## config.mk

```make
export PLATFORM = asap7
export DESIGN_NAME = window_generator
export DESIGN_NICKNAME = d
export VERILOG_FILES = /design/src/rtl/window_gen_pkg.sv /design/src/rtl/line_buffer.sv /design/src/rtl/window_generator.sv
export SDC_FILE = /design/constraint.sdc
export NUM_CORES = 1
export LEC_CHECK = 0
export BUFFER_PORTS_ARGS = -buffer_cell BUFx2_ASAP7_75t_R
export CAP_MARGIN = 15
export CORE_MARGIN = 1.5
export CORE_UTILIZATION = 60
export CORNER = BC
export CTS_BUF_LIST = BUFx4_ASAP7_75t_R
export DETAILED_ROUTE_END_ITERATION = 16
export PLACE_DENSITY = 0.91
export RECOVER_POWER = 50
export REMOVE_ABC_BUFFERS = 1
export SETUP_SLACK_MARGIN = 5.0
export SYNTH_ARGS = -nofsm -noshare
export SYNTH_HDL_FRONTEND = slang
export SYNTH_SLANG_ARGS = --single-unit
```

## constraint.sdc

```tcl
# times in ps, capacitances in fF
create_clock -name i_clk -period 580 [get_ports i_clk]
set_clock_uncertainty 5 [all_clocks]
set_input_delay 174 -clock i_clk [delete_from_list [all_inputs] [get_ports i_clk]]
set_output_delay 174 -clock i_clk [all_outputs]
set_load 2 [all_outputs]
```

## src/rtl/window_gen_pkg.sv

```systemverilog
// window_gen_pkg: shared types, widths and parameter limits for window_generator
package window_gen_pkg;
  typedef enum logic [1:0] {FILL, STREAM, DONE} state_t;
  localparam int SUPPORTED_KERNEL = 3;
  function automatic int col_w(input int w);
    return $clog2(w);
  endfunction
  function automatic int row_w(input int h);
    return $clog2(h);
  endfunction
endpackage

```

## src/rtl/line_buffer.sv

```systemverilog
// line_buffer: one-row delay shift memory; q is the pixel accepted IMG_WIDTH shifts ago
module line_buffer #(
  parameter int DATA_SIZE = 8,
  parameter int IMG_WIDTH = 8
) (
  input  logic                 clk,
  input  logic                 rst,
  input  logic                 en,
  input  logic [DATA_SIZE-1:0] d,
  output logic [DATA_SIZE-1:0] q
);
  logic [IMG_WIDTH-1:0][DATA_SIZE-1:0] mem;
  always_ff @(posedge clk or posedge rst)
    if (rst) mem <= '0;
    else if (en) mem <= {mem[IMG_WIDTH-2:0], d};
  assign q = mem[IMG_WIDTH-1];
endmodule

```

## src/rtl/window_generator.sv

```systemverilog
// window_generator: raster pixel stream to 3x3 valid-convolution windows
module window_generator
  import window_gen_pkg::*;
#(
  parameter int DATA_SIZE   = 8,
  parameter int KERNEL_SIZE = 3,
  parameter int IMG_WIDTH   = 8,
  parameter int IMG_HEIGHT  = 8
) (
  input  logic                                                 i_clk,
  input  logic                                                 i_rst,
  input  logic                                                 i_valid,
  input  logic                                                 i_sof,
  input  logic [DATA_SIZE-1:0]                                 i_data,
  output logic                                                 o_ready,
  output logic                                                 o_valid,
  output logic [KERNEL_SIZE-1:0][KERNEL_SIZE-1:0][DATA_SIZE-1:0] o_window,
  input  logic                                                 i_ready,
  output logic                                                 o_frame_done
);
  localparam int COL_W = col_w(IMG_WIDTH);
  localparam int ROW_W = row_w(IMG_HEIGHT);
  localparam logic [COL_W-1:0] COL_LAST = COL_W'(IMG_WIDTH - 1);
  localparam logic [ROW_W-1:0] ROW_LAST = ROW_W'(IMG_HEIGHT - 1);
  if (KERNEL_SIZE != SUPPORTED_KERNEL || IMG_WIDTH < 3 || IMG_HEIGHT < 3) begin : g_bad_params
    $error("window_generator: unsupported KERNEL_SIZE/IMG_WIDTH/IMG_HEIGHT");
  end
  state_t state, state_nxt;
  logic [COL_W-1:0] col, col_nxt, ec;
  logic [ROW_W-1:0] row, row_nxt, er;
  logic acc, hs, eol, emit;
  logic [DATA_SIZE-1:0] up1, up2;
  assign o_ready = !o_valid || i_ready;
  assign acc = i_valid && o_ready;
  assign hs = o_valid && i_ready;
  assign o_frame_done = hs && state == DONE;
  line_buffer #(.DATA_SIZE(DATA_SIZE), .IMG_WIDTH(IMG_WIDTH)) u_lb1 (
    .clk(i_clk), .rst(i_rst), .en(acc), .d(i_data), .q(up1)
  );
  line_buffer #(.DATA_SIZE(DATA_SIZE), .IMG_WIDTH(IMG_WIDTH)) u_lb2 (
    .clk(i_clk), .rst(i_rst), .en(acc), .d(up1), .q(up2)
  );
  // a start-of-frame pixel is positioned at (0,0) regardless of the counters
  always_comb begin
    ec = i_sof ? '0 : col;
    er = i_sof ? '0 : row;
    eol = ec == COL_LAST;
    emit = er >= ROW_W'(2) && ec >= COL_W'(2);
    col_nxt = col;
    row_nxt = row;
    state_nxt = hs && state == DONE ? FILL : state;
    if (acc) begin
      col_nxt = eol ? '0 : ec + 1'b1;
      row_nxt = !eol ? er : er == ROW_LAST ? '0 : er + 1'b1;
      state_nxt = i_sof ? FILL : !eol ? state_nxt : er == ROW_W'(1) ? STREAM : er == ROW_LAST ? DONE : state_nxt;
    end
  end
  // window rows shift left; the new column is {two rows up, one row up, current}
  always_ff @(posedge i_clk or posedge i_rst)
    if (i_rst) begin
      state <= FILL;
      col <= '0;
      row <= '0;
      o_valid <= 1'b0;
      o_window <= '0;
    end else begin
      state <= state_nxt;
      col <= col_nxt;
      row <= row_nxt;
      o_valid <= acc ? emit : o_valid && !i_ready;
      if (acc) begin
        o_window[0] <= {up2, o_window[0][2:1]};
        o_window[1] <= {up1, o_window[1][2:1]};
        o_window[2] <= {i_data, o_window[2][2:1]};
      end
    end
endmodule

```

## asap7_excerpts/config.mk

```make
# From asap7/config.mk (excerpt)
# The design's config.mk overrides what is set with ?=.
export DONT_USE_CELLS          = *x1p*_ASAP7* *xp*_ASAP7*
export DONT_USE_CELLS          += SDF* ICG*
export IO_PLACER_H             ?= M4
export IO_PLACER_V             ?= M5
export PLACE_DENSITY ?= 0.60
export MIN_ROUTING_LAYER       ?= M2
export MIN_CLK_ROUTING_LAYER   ?= M4
export MAX_ROUTING_LAYER       ?= M7
```

## asap7_excerpts/tech.lef

```lef
# From asap7/lef/asap7_tech_1x_201209.lef (excerpt)
LAYER M1
  TYPE ROUTING ;
  DIRECTION VERTICAL ;
  PITCH 0.036 ;
  WIDTH 0.018 ;
END M1
LAYER M2
  TYPE ROUTING ;
  DIRECTION HORIZONTAL ;
  WIDTH 0.018 ;
  PITCH 0.045 0.036 ;
END M2
LAYER M3
  TYPE ROUTING ;
  DIRECTION VERTICAL ;
  PITCH 0.036 ;
  WIDTH 0.018 ;
END M3
LAYER M4
  TYPE ROUTING ;
  DIRECTION HORIZONTAL ;
  PITCH 0.048 ;
  WIDTH 0.024 ;
END M4
LAYER M5
  TYPE ROUTING ;
  DIRECTION VERTICAL ;
  PITCH 0.048 ;
  WIDTH 0.024 ;
END M5
LAYER M6
  TYPE ROUTING ;
  DIRECTION HORIZONTAL ;
  PITCH 0.064 ;
  WIDTH 0.032 ;
END M6
LAYER M7
  TYPE ROUTING ;
  DIRECTION VERTICAL ;
  PITCH 0.064 ;
  WIDTH 0.032 ;
  TYPE ROUTING ;
  DIRECTION VERTICAL ;
END M7
# From asap7/lef/asap7sc7p5t_28_R_1x_220121a.lef (excerpt)
SITE asap7sc7p5t
  CLASS CORE ;
  SIZE 0.054 BY 0.270 ;
END asap7sc7p5t
```

## asap7_excerpts/setRC.tcl

```tcl
# From asap7/setRC.tcl (excerpt)
# kohm/um and fF/um, for estimates until the routed wires are extracted.
set_layer_rc -layer M2 -resistance 4.62311E-02 -capacitance 1.84542E-01
set_layer_rc -layer M3 -resistance 3.63251E-02 -capacitance 1.53955E-01
set_layer_rc -layer M4 -resistance 2.03083E-02 -capacitance 1.89434E-01
set_layer_rc -layer M5 -resistance 1.93005E-02 -capacitance 1.71593E-01
set_layer_rc -layer M6 -resistance 1.18619E-02 -capacitance 1.76146E-01
set_layer_rc -layer M7 -resistance 1.25311E-02 -capacitance 1.47030E-01
set_wire_rc -signal -resistance 3.23151E-02 -capacitance 1.73323E-01
set_wire_rc -clock -resistance 5.13971E-02 -capacitance 1.44549E-01
```

## asap7_excerpts/cells.lib

```liberty
/* An excerpt, not the whole library; the values are those that the flow read. Cells: for some kinds
   of gate, the type with the most total area after synthesis of run 1. Some cells of the worst
   setup path after layout of run 1 are included. Delay tables are given for some arcs of that path,
   cut to the rows and columns near its slews and loads. Units and nominal conditions, the same in
   each file, are given once. Other cells, attributes and tables are omitted. */
/* asap7/lib/NLDM/asap7sc7p5t_AO_RVT_FF_nldm_211120.lib.gz */
library (asap7sc7p5t_AO_RVT_FF_nldm_211120) {
  delay_model : table_lookup;
  capacitive_load_unit (1,ff);
  leakage_power_unit : "1pW";
  time_unit : "1ps";
  voltage_unit : "1V";
  nom_temperature : 0;
  nom_voltage : 0.77;
  operating_conditions (PVT_0P77V_0C) {
    process : 1;
    temperature : 0;
    voltage : 0.77;
  }
  cell (AOI21x1_ASAP7_75t_R) {
    area : 0.11664;
    leakage_power () {
      value : 80.7926;
    }
    pin (Y) {
      direction : output;
      function : "(!A1 * !B) + (!A2 * !B)";
      max_capacitance : 23.04;
    }
    pin (A1) {
      direction : input;
      capacitance : 1.23979;
    }
    pin (A2) {
      direction : input;
      capacitance : 1.08977;
    }
    pin (B) {
      direction : input;
      capacitance : 1.24162;
    }
  }
}
/* asap7/lib/NLDM/asap7sc7p5t_INVBUF_RVT_FF_nldm_220122.lib.gz */
library (asap7sc7p5t_INVBUF_RVT_FF_nldm_211120) {
  lu_table_template (delay_template_7x7_x1) {
    variable_1 : input_net_transition;
    variable_2 : total_output_net_capacitance;
  }
  cell (BUFx2_ASAP7_75t_R) {
    area : 0.0729;
    pin (Y) {
      direction : output;
      function : "A";
      max_capacitance : 92.16;
      timing () {
        related_pin : "A";
        timing_sense : positive_unate;
        timing_type : combinational;
        cell_rise (delay_template_7x7_x1) {
          index_1 ("5, 10, 20");
          index_2 ("1.44, 2.88, 5.76, 11.52");
          values ( \
            "12.833, 15.1458, 19.2469, 27.0069", \
            "14.375, 16.6819, 20.7855, 28.5441", \
            "17.1077, 19.4002, 23.4934, 31.2509" \
          );
        }
      }
    }
    pin (A) {
      direction : input;
      capacitance : 0.577042;
    }
  }
}
/* asap7/lib/NLDM/asap7sc7p5t_OA_RVT_FF_nldm_211120.lib.gz */
library (asap7sc7p5t_OA_RVT_FF_nldm_211120) {
  cell (OA21x2_ASAP7_75t_R) {
    area : 0.10206;
    leakage_power () {
      value : 118.393;
    }
    pin (Y) {
      direction : output;
      function : "(A1 * B) + (A2 * B)";
      max_capacitance : 92.16;
    }
    pin (A1) {
      direction : input;
      capacitance : 0.618357;
    }
    pin (A2) {
      direction : input;
      capacitance : 0.64849;
    }
    pin (B) {
      direction : input;
      capacitance : 0.636321;
    }
  }
}
/* asap7/lib/NLDM/asap7sc7p5t_SIMPLE_RVT_FF_nldm_211120.lib.gz */
library (asap7sc7p5t_SIMPLE_RVT_FF_nldm_250407) {
  lu_table_template (delay_template_7x7) {
    variable_1 : input_net_transition;
    variable_2 : total_output_net_capacitance;
  }
  cell (AND2x2_ASAP7_75t_R) {
    area : 0.08748;
    pin (Y) {
      direction : output;
      function : "(A * B)";
      max_capacitance : 92.16;
      timing () {
        related_pin : "B";
        timing_sense : positive_unate;
        timing_type : combinational;
        cell_rise (delay_template_7x7) {
          index_1 ("10, 20");
          index_2 ("1.44, 2.88, 5.76");
          values ( \
            "16.0074, 18.5079, 22.8394", \
            "18.674, 21.1732, 25.5252" \
          );
        }
      }
    }
    pin (A) {
      direction : input;
      capacitance : 0.565527;
    }
    pin (B) {
      direction : input;
      capacitance : 0.577011;
    }
  }
  cell (AND3x1_ASAP7_75t_R) {
    area : 0.08748;
    pin (Y) {
      direction : output;
      function : "(A * B * C)";
      max_capacitance : 46.08;
      timing () {
        related_pin : "C";
        timing_sense : positive_unate;
        timing_type : combinational;
        cell_rise (delay_template_7x7) {
          index_1 ("5, 10");
          index_2 ("0.72, 1.44");
          values ( \
            "17.1344, 19.7394", \
            "17.804, 20.4043" \
          );
        }
      }
    }
    pin (A) {
      direction : input;
      capacitance : 0.653322;
    }
    pin (B) {
      direction : input;
      capacitance : 0.612447;
    }
    pin (C) {
      direction : input;
      capacitance : 0.645417;
    }
  }
}
/* asap7/lib/NLDM/asap7sc7p5t_SEQ_RVT_FF_nldm_220123.lib */
library (asap7sc7p5t_SEQ_RVT_FF_nldm_220123) {
  cell (DFFASRHQNx1_ASAP7_75t_R) {
    area : 0.37908;
    leakage_power () {
      value : 190.671;
    }
    pin (QN) {
      direction : output;
      function : "IQN";
      max_capacitance : 46.08;
    }
    pin (CLK) {
      direction : input;
      capacitance : 0.503152;
    }
    pin (D) {
      direction : input;
      capacitance : 0.623429;
    }
    pin (RESETN) {
      direction : input;
      capacitance : 0.802909;
    }
    pin (SETN) {
      direction : input;
      capacitance : 1.16446;
    }
    ff (IQN,IQNN) {
      clear : "!SETN";
      clocked_on : "CLK";
      next_state : "!D";
      preset : "!RESETN";
    }
  }
}
```

# Cells and area after synthesis of run 1, for the excerpt's cell types
[synth_cells_by_type]
columns = ["cell", "n", "total_area_um2"]
rows = [
  ["DFFASRHQNx1", 161, 61.032],
  ["OA21x2", 92, 9.390],
  ["AOI21x1", 66, 7.698],
  ["BUFx2", 81, 5.905],
  ["AND2x2", 66, 5.774],
  ["AND3x1", 1, 0.087],
  ["types not in the excerpt (22)", 198, 14.507],
  ["all cells", 665, 104.393],
]

# Cell delays on the worst setup path of the routed design of run 1
# With extracted wires. A load is pins plus wire; the timer also models wire resistance, so a delay can differ from the table's value at that load.
[layout_launch]
path_kind = "input port to output port"
port_arrival_ps = 174.0
[layout_path_arcs]
columns = ["cell", "arc", "edge_in_out", "wire_delay_in_ps", "input_transition_ps", "load_cap_fF", "arc_delay_ps"]
rows = [
  ["BUFx2", "A->Y", "rise->rise", 0.1, 0.2, 3.83, 14.9],
  ["AND2x2", "B->Y", "rise->rise", 0.1, 14.7, 1.49, 17.3],
  ["AND3x1", "C->Y", "rise->rise", 0.1, 8.8, 0.62, 17.3],
  ["BUFx2", "A->Y", "rise->rise", 0.0, 8.6, 2.25, 15.1],
]
[layout_capture]
t_arrival_ps = 239.3
t_required_ps = 401.0
setup_slack_ps = 161.7

==> reports/metrics.cfg, run 1 <==
[die]
die_area_sq_um=262.1
die_h_microns=16.19
initial_utilization_pct=61.13
die_w_microns=16.19
ios=88
rows=48
core_sq_um=170.8

[synthesis]
synth_cells=665
synth-seq-area-share_pct=58.46
synth.cell_area_sq_um=104.4
yosys_warnings=1
synth.area.top_cells=DFFASRHQNx1, OA21x2, AOI21x1
yosys.area.top_type_share_pct=58.46
ys_types=28
avgSynthCellArea_sq_um=0.1570
synth-seq-cells=161
yosys.area.top_type=DFFASRHQNx1

[global_route]
grt_pass1_wl_microns=2568
grt_max_degree=54
track_usage_pct=7.283
grt_pass1_vias=5632
grt_overflow=0

[sta]
hold_viol=0
slew_headroom_pct=19.43
setup_viol=0
fmax_ghz=2.391
drv_slew=0
fin_crit_sh_pct=72.11
rsz0062_at_grt=no
tns_ps=0
min_period_ps=418.3
worst_pin_slew_ps=257.8

[min_path]
min_path_type=flop to flop
hold_path_depth=1
hold_end=u_lb1.mem[33]
min_from=u_lb1.mem[33]

[drt]
drtIter0Drc=137
viasPerCell=6.144
vias=5929
wl_microns=1492
post_drt_wl_per_cell_microns=1.546
drc=0
drtPass1Iterations=3
ant_nets=0

[run]
drv_cap=0

[worst_setup_path]
cp_top_family=simple AND/OR/NAND/NOR gates
path_cells=BUFx2, AND2x2, AND3x1, BUFx2
worstSetupPathType=primary input to output pin
cpMaxStageDelayCell=AND2x2
worst_setup_path_start_kind=primary input
max_stage_delay_ps=17
cpMostUsedCell=BUFx2
worst_ep_required_time_ps=401
rr_worst_depth=4
crit_buf_inv=2
r2r_end=u_lb1.mem[1]
end_kind=output pin
crit_fanout=5
r2r_start=o_valid
cp.arrival_ps=239
r2r_slack_ps=252

[clock_tree]
post-cts-setup-buffers=0
cts_root_buf=BUFx4
cts_tree=built
cts_resized=0
clockBufferDepth=2
path_clk_slew_ps=20
htreeDepth=4
numCtsBuffers=17
clock_latency_ps=56
ctsHoldBuffers=0
clock-sinks=161

[layout]
drive_gt1_share_pct=34.64
instances_no_fill=965
final_cell_area_sq_um=118.2
n_antenna_cell=0
nets=869
mostFrequentLayoutCells=DFFASRHQNx1, TIEHIx1, OA21x2, BUFx2, NAND2x1
area_growth_pct=13.20

[outcome]
status=finished, final reports clean

[placement]
hpwl_microns=1040
placed_area_sq_um=115.7
gp_congestion=0.5389
placed_cells=933
place.port_buffers=87

[power]
internal_power_mw=0.8125
pwr-share-seq_pct=52.4
combPwrFrac_pct=27.9
p_clk_share_pct=19.7
swShare_pct=33.18
cellPowerDensity_nw_per_um2=10290
irDropWorstVdd_mv=2.881
p_leak_nw=60.55
p_sw_mw=0.4035

==> flip-flops by register name, summed over array words and instances (netlist names) <==
signal / flops
o_window: 56
state: 2
u_lb1.q: 8
col: 3
u_lb1.mem: 48
u_lb2.mem: 32
o_valid: 1
u_lb2.q: 8
row: 3
==> area by class of cell <==
class | count | area (sq um)
Multi-Input combinational cell | 338 | 33.50
Sequential cell | 161 | 61.03
Inverter | 80 | 3.499
Fill cell | 826 | 52.59
Clock inverter | 14 | 1.137
Clock buffer | 18 | 1.837
Tap cell | 96 | 2.799
Timing Repair Buffer | 97 | 7.319
Tie cell | 161 | 7.042
==> layer usage <==
layer	wire length, microns	share of wire (%)	vias up	GRT usage, %
M1	-	-	2251	-
M2	536	36	3351	15.74
M3	769	52	279	14.68
M4	142	9.5	48	3.229
M5	44	2.9	0	2.155
M6	0	0	0	0
M7	0	0	-	0
==> per-stage QoR <==
step | power, mW | hold WS [ps] | utilization, % | worst slack, ps
global placement | 0.9840 | 33.45 | 67.57 | 162.3
global route | 1.257 | 34.84 | 69.20 | 159.4
floorplan | 0.9168 | 32.52 | - | 28.61
CTS | 1.224 | 33.89 | 69.50 | 161.5
finish | 1.216 | 33.50 | 69.20 | 161.7
detailed placement | 0.9919 | 33.91 | 67.76 | 161.4
==> worst reg2reg max path: stages (launching register included) <==
cell and delay, ps:
DFFASRHQNx1 53, OAI21x1 81, BUFx2 96, OR2x2 64
OA21x2 16
==> power groups by stage <==
stage	clock network, mW	registers [mW]	logic (mW)
3_3_place_gp	0	0.647	0.337
5_1_grt	0.255	0.643	0.359
4_1_cts	0.243	0.637	0.344
2_1_floorplan	0	0.648	0.269
3_5_place_dp	0	0.650	0.342
6_report	0.240	0.637	0.340
==> cell usage after synthesis, drive strengths merged <==
master,n
AO21,5
OAI21,2
AND2,66
NOR2,3
OR5,1
AOI221,1
OA21,92
OR4,2
AND3,1
NAND2,81
BUF,85
OA211,1
OR2,9
AO32,1
INV,80
TIEHI,1
XOR2,1
AND4,1
DFFASRHQN,161
OR3,2
AOI211,2
AOI21,66
NOR3,1
==> worst max-delay path by stage <==
| stage | to | depth (start not counted) | startpoint | slack, ps |
|---|---|---|---|---|
| after global routing | u_lb2.mem[29] | 4 | i_rst | 159 |
| after detailed placement | o_frame_done | 4 | i_ready | 161 |
| final | o_frame_done | 4 | i_ready | 162 |
| after global placement | o_frame_done | 4 | i_ready | 162 |
| after CTS | o_frame_done | 4 | i_ready | 162 |
| after floorplan | state[1] | 3 | i_ready | 29 |
==> cells by family (layout without fill, tap and decap cells) <==
| group | count (synthesis) | count (layout) | share of synthesized area (%) |
|---|---|---|---|
| simple gates | 167 | 167 | 14.16 |
| xor+xnor | 1 | 1 | 0.1536 |
| other cells | 1 | 161 | 0.04190 |
| compound gates | 170 | 170 | 17.78 |
| flops | 161 | 161 | 58.46 |
| buf+inv | 165 | 209 | 9.399 |
Note: power is estimated with default switching activity, not from simulation.
==> inputs of run 2 (changes only) <==
CORE_UTILIZATION = 55   (was 60)
PLACE_DENSITY = 0.88   (was 0.91)
clock period = 360 ps   (was 580 ps; I/O delays follow)
==> run 2 against run 1 <==
Combinational power is 61% higher. Die area is 7.4% higher. Register-to-register slack worse by 130 ps. Non-clock buffer count is 1 higher. Clock power is 52% higher. Final cell count is 0.41% higher. Final area is 0.17% higher. Count of clock-buffer cells in the layout stayed put. Critical path depth stayed put. First-iteration DRC count is 7.3% higher. Wire length is 1.5% higher. Global-route usage is 0.35 points lower. Critical path type unchanged. Largest cell class unchanged. Largest power group unchanged.
==> reports/metrics.cfg, run 2 (synthesized netlist as in run 1, its figures left out) <==
[outcome]
status=finished, final reports clean  ; unchanged

[sta]
whs_ps=33.44  ; was 33.50 ps
tns_ps=0  ; unchanged
slew_headroom_pct=31.86  ; was 19.43%
hold_viol=0  ; unchanged
fin_crit_sh_pct=79.50
rsz0062_at_grt=no  ; unchanged
drv_slew=0  ; unchanged
fmax_ghz=3.494
worst_pin_slew_ps=218.0  ; was 257.8 ps
min_period_ps=286.2
setup_viol=0  ; unchanged

[clock_tree]
cts_tree=built  ; unchanged
htreeDepth=4  ; unchanged
cts_resized=0  ; unchanged
path_clk_slew_ps=17  ; was 20 ps
numCtsBuffers=17  ; unchanged
clock_latency_ps=56  ; about the same
ctsHoldBuffers=0  ; unchanged
post-cts-setup-buffers=0  ; unchanged
clock-sinks=161  ; unchanged
cts_root_buf=BUFx4  ; unchanged
clockBufferDepth=2  ; unchanged

[worst_setup_path]
max_stage_delay_ps=17  ; about the same
cp.depth=4  ; unchanged
end_kind=output pin  ; unchanged
cp.arrival_ps=173  ; was 239 ps
worst_ep_required_time_ps=247  ; was 401 ps
cpMaxStageDelayCell=AND2x2  ; unchanged
r2r_start=o_valid  ; unchanged
rr_worst_depth=3  ; was 4
crit_buf_inv=2  ; unchanged
worst_setup_path_start_kind=primary input  ; unchanged
path_cells=BUFx2, AND2x2, AND3x1, BUFx2  ; unchanged
worstSetupPathType=primary input to output pin  ; unchanged
critPathLaunch=i_ready  ; unchanged
cpMostUsedCell=BUFx2  ; unchanged
crit_fanout=5  ; unchanged
cp_top_family=simple AND/OR/NAND/NOR gates  ; unchanged

[power]
p_leak_nw=60.63  ; was 60.55 nW
irDropWorstVdd_mv=4.357  ; was 2.881 mV
cellPowerDensity_nw_per_um2=16380  ; was 10290 nW/um^2

[drt]
drtPass1Iterations=4  ; was 3
drc=0  ; unchanged
viasPerCell=6.062  ; was 6.144
dr_wl_m3_microns=752  ; was 769 microns
vias=5874  ; was 5929
drt-m2-wl_microns=576  ; was 536 microns
post_drt_wl_per_cell_microns=1.563  ; was 1.546 microns
drtIter0Drc=147  ; was 137
ant_nets=0  ; unchanged
wl_microns=1515  ; was 1492 microns
wl_m4_microns=146  ; was 142 microns

[die]
die_h_microns=16.78  ; was 16.19 microns
initial_utilization_pct=56.38  ; was 61.13%
die_w_microns=16.78  ; was 16.19 microns
rows=50  ; was 48
core_sq_um=185.2  ; was 170.8 sq um
die_area_sq_um=281.4  ; was 262.1 sq um
ios=88  ; unchanged

[placement]
place.port_buffers=87  ; unchanged
hpwl_microns=1053  ; was 1040 microns
gp_congestion=0.5318  ; was 0.5389

[min_path]
hold_path_depth=1  ; unchanged
min_path_type=flop to flop  ; unchanged
min_from=u_lb2.mem[40]  ; was u_lb1.mem[33]

[global_route]
grt_pass1_vias=5605  ; was 5632
grt_max_degree=63  ; was 54
grt_pass1_wl_microns=2626  ; was 2568 microns
grt_overflow=0  ; unchanged
track_usage_pct=6.935  ; was 7.283%

[run]
drv_cap=0  ; unchanged

[layout]
final_core_util_pct=63.93  ; was 69.20%
top_register=o_window  ; unchanged
reg.largest.list=o_window: 56 flops, u_lb1.mem: 48 flops, u_lb2.mem: 32 flops  ; unchanged
mostFrequentLayoutCells=DFFASRHQNx1, TIEHIx1, BUFx2  ; was DFFASRHQNx1, TIEHIx1, OA21x2, BUFx2, NAND2x1
drive_gt1_share_pct=34.64  ; unchanged
area_growth_pct=13.39  ; was 13.20%
largest_reg_flops=56  ; unchanged
n_antenna_cell=0  ; unchanged
nets=870  ; was 869

[run 2: cell types whose count changed in the layout (fill, tap and decap cells not counted)]
| cell | previous run | this run |
|---|---|---|
| BUFx2 | 92 | 95 |
| BUFx24 | 0 | 1 |
| BUFx3 | 2 | 0 |
| BUFx6f | 3 | 2 |
| INVx2 | 3 | 8 |
| INVx3 | 4 | 2 |
| INVx4 | 3 | 2 |
| INVx5 | 4 | 1 |
[run 2: worst register-to-register path: cells and delay by family (launching register included)]
kind	cells	stage delay, ps
AOI/OAI and AO/OA	2	102
DFF	1	52
buffers and inverters	1	68
[run 2: worst paths after layout]
check,to,slack [ps]
min reg2reg,u_lb2.mem[40],33
min in group asynchronous,u_lb1.mem[38],95
max reg2reg,u_lb1.mem[25],120
max in group asynchronous,u_lb2.q[4],112
max,o_frame_done,74
min,u_lb2.mem[40],33
[run 2: area by class of cell]
class / instances / area, sq um
clock buffer: 18 / 1.837
clock inverter: 13 / 0.8894
fill: 959 / 66.79
inverter: 80 / 3.499
multi-input combinational: 338 / 33.50
sequential: 161 / 61.03
tap: 100 / 2.916
tie: 161 / 7.042
timing repair buffer: 98 / 7.655
[run 2: metal layers]
metal  up-vias  part of all wire (%)  global-route usage [%]
M7           -                     0                       0
M6           0                     0                       0
M2        3314                    38                   15.56
M1        2252                     -                       -
M4          43                   9.6                   3.088
M5           2                   2.6                   1.946
M3         263                    50                   13.56
[run 2: power breakdown]
part           total [mW]  switching (mW)  internal, mW  leakage (nW)
Sequential           1.03           0.127         0.899          20.3
Clock               0.365           0.231         0.134          1.94
Combinational       0.548           0.277         0.270          38.4
[run 2: metrics by stage]
stage | total power, mW | std cells | area, sq um | setup slack, ps
2_1_floorplan | 1.477 | 740 | 105.1 | -125.4
3_3_place_gp | 1.588 | 938 | 116.0 | 74.07
3_5_place_dp | 1.600 | 938 | 116.0 | 73.82
4_1_cts | 1.955 | 969 | 118.8 | 73.79
5_1_grt | 2.007 | 969 | 118.4 | 72.94
6_report | 1.938 | 969 | 118.4 | 73.80
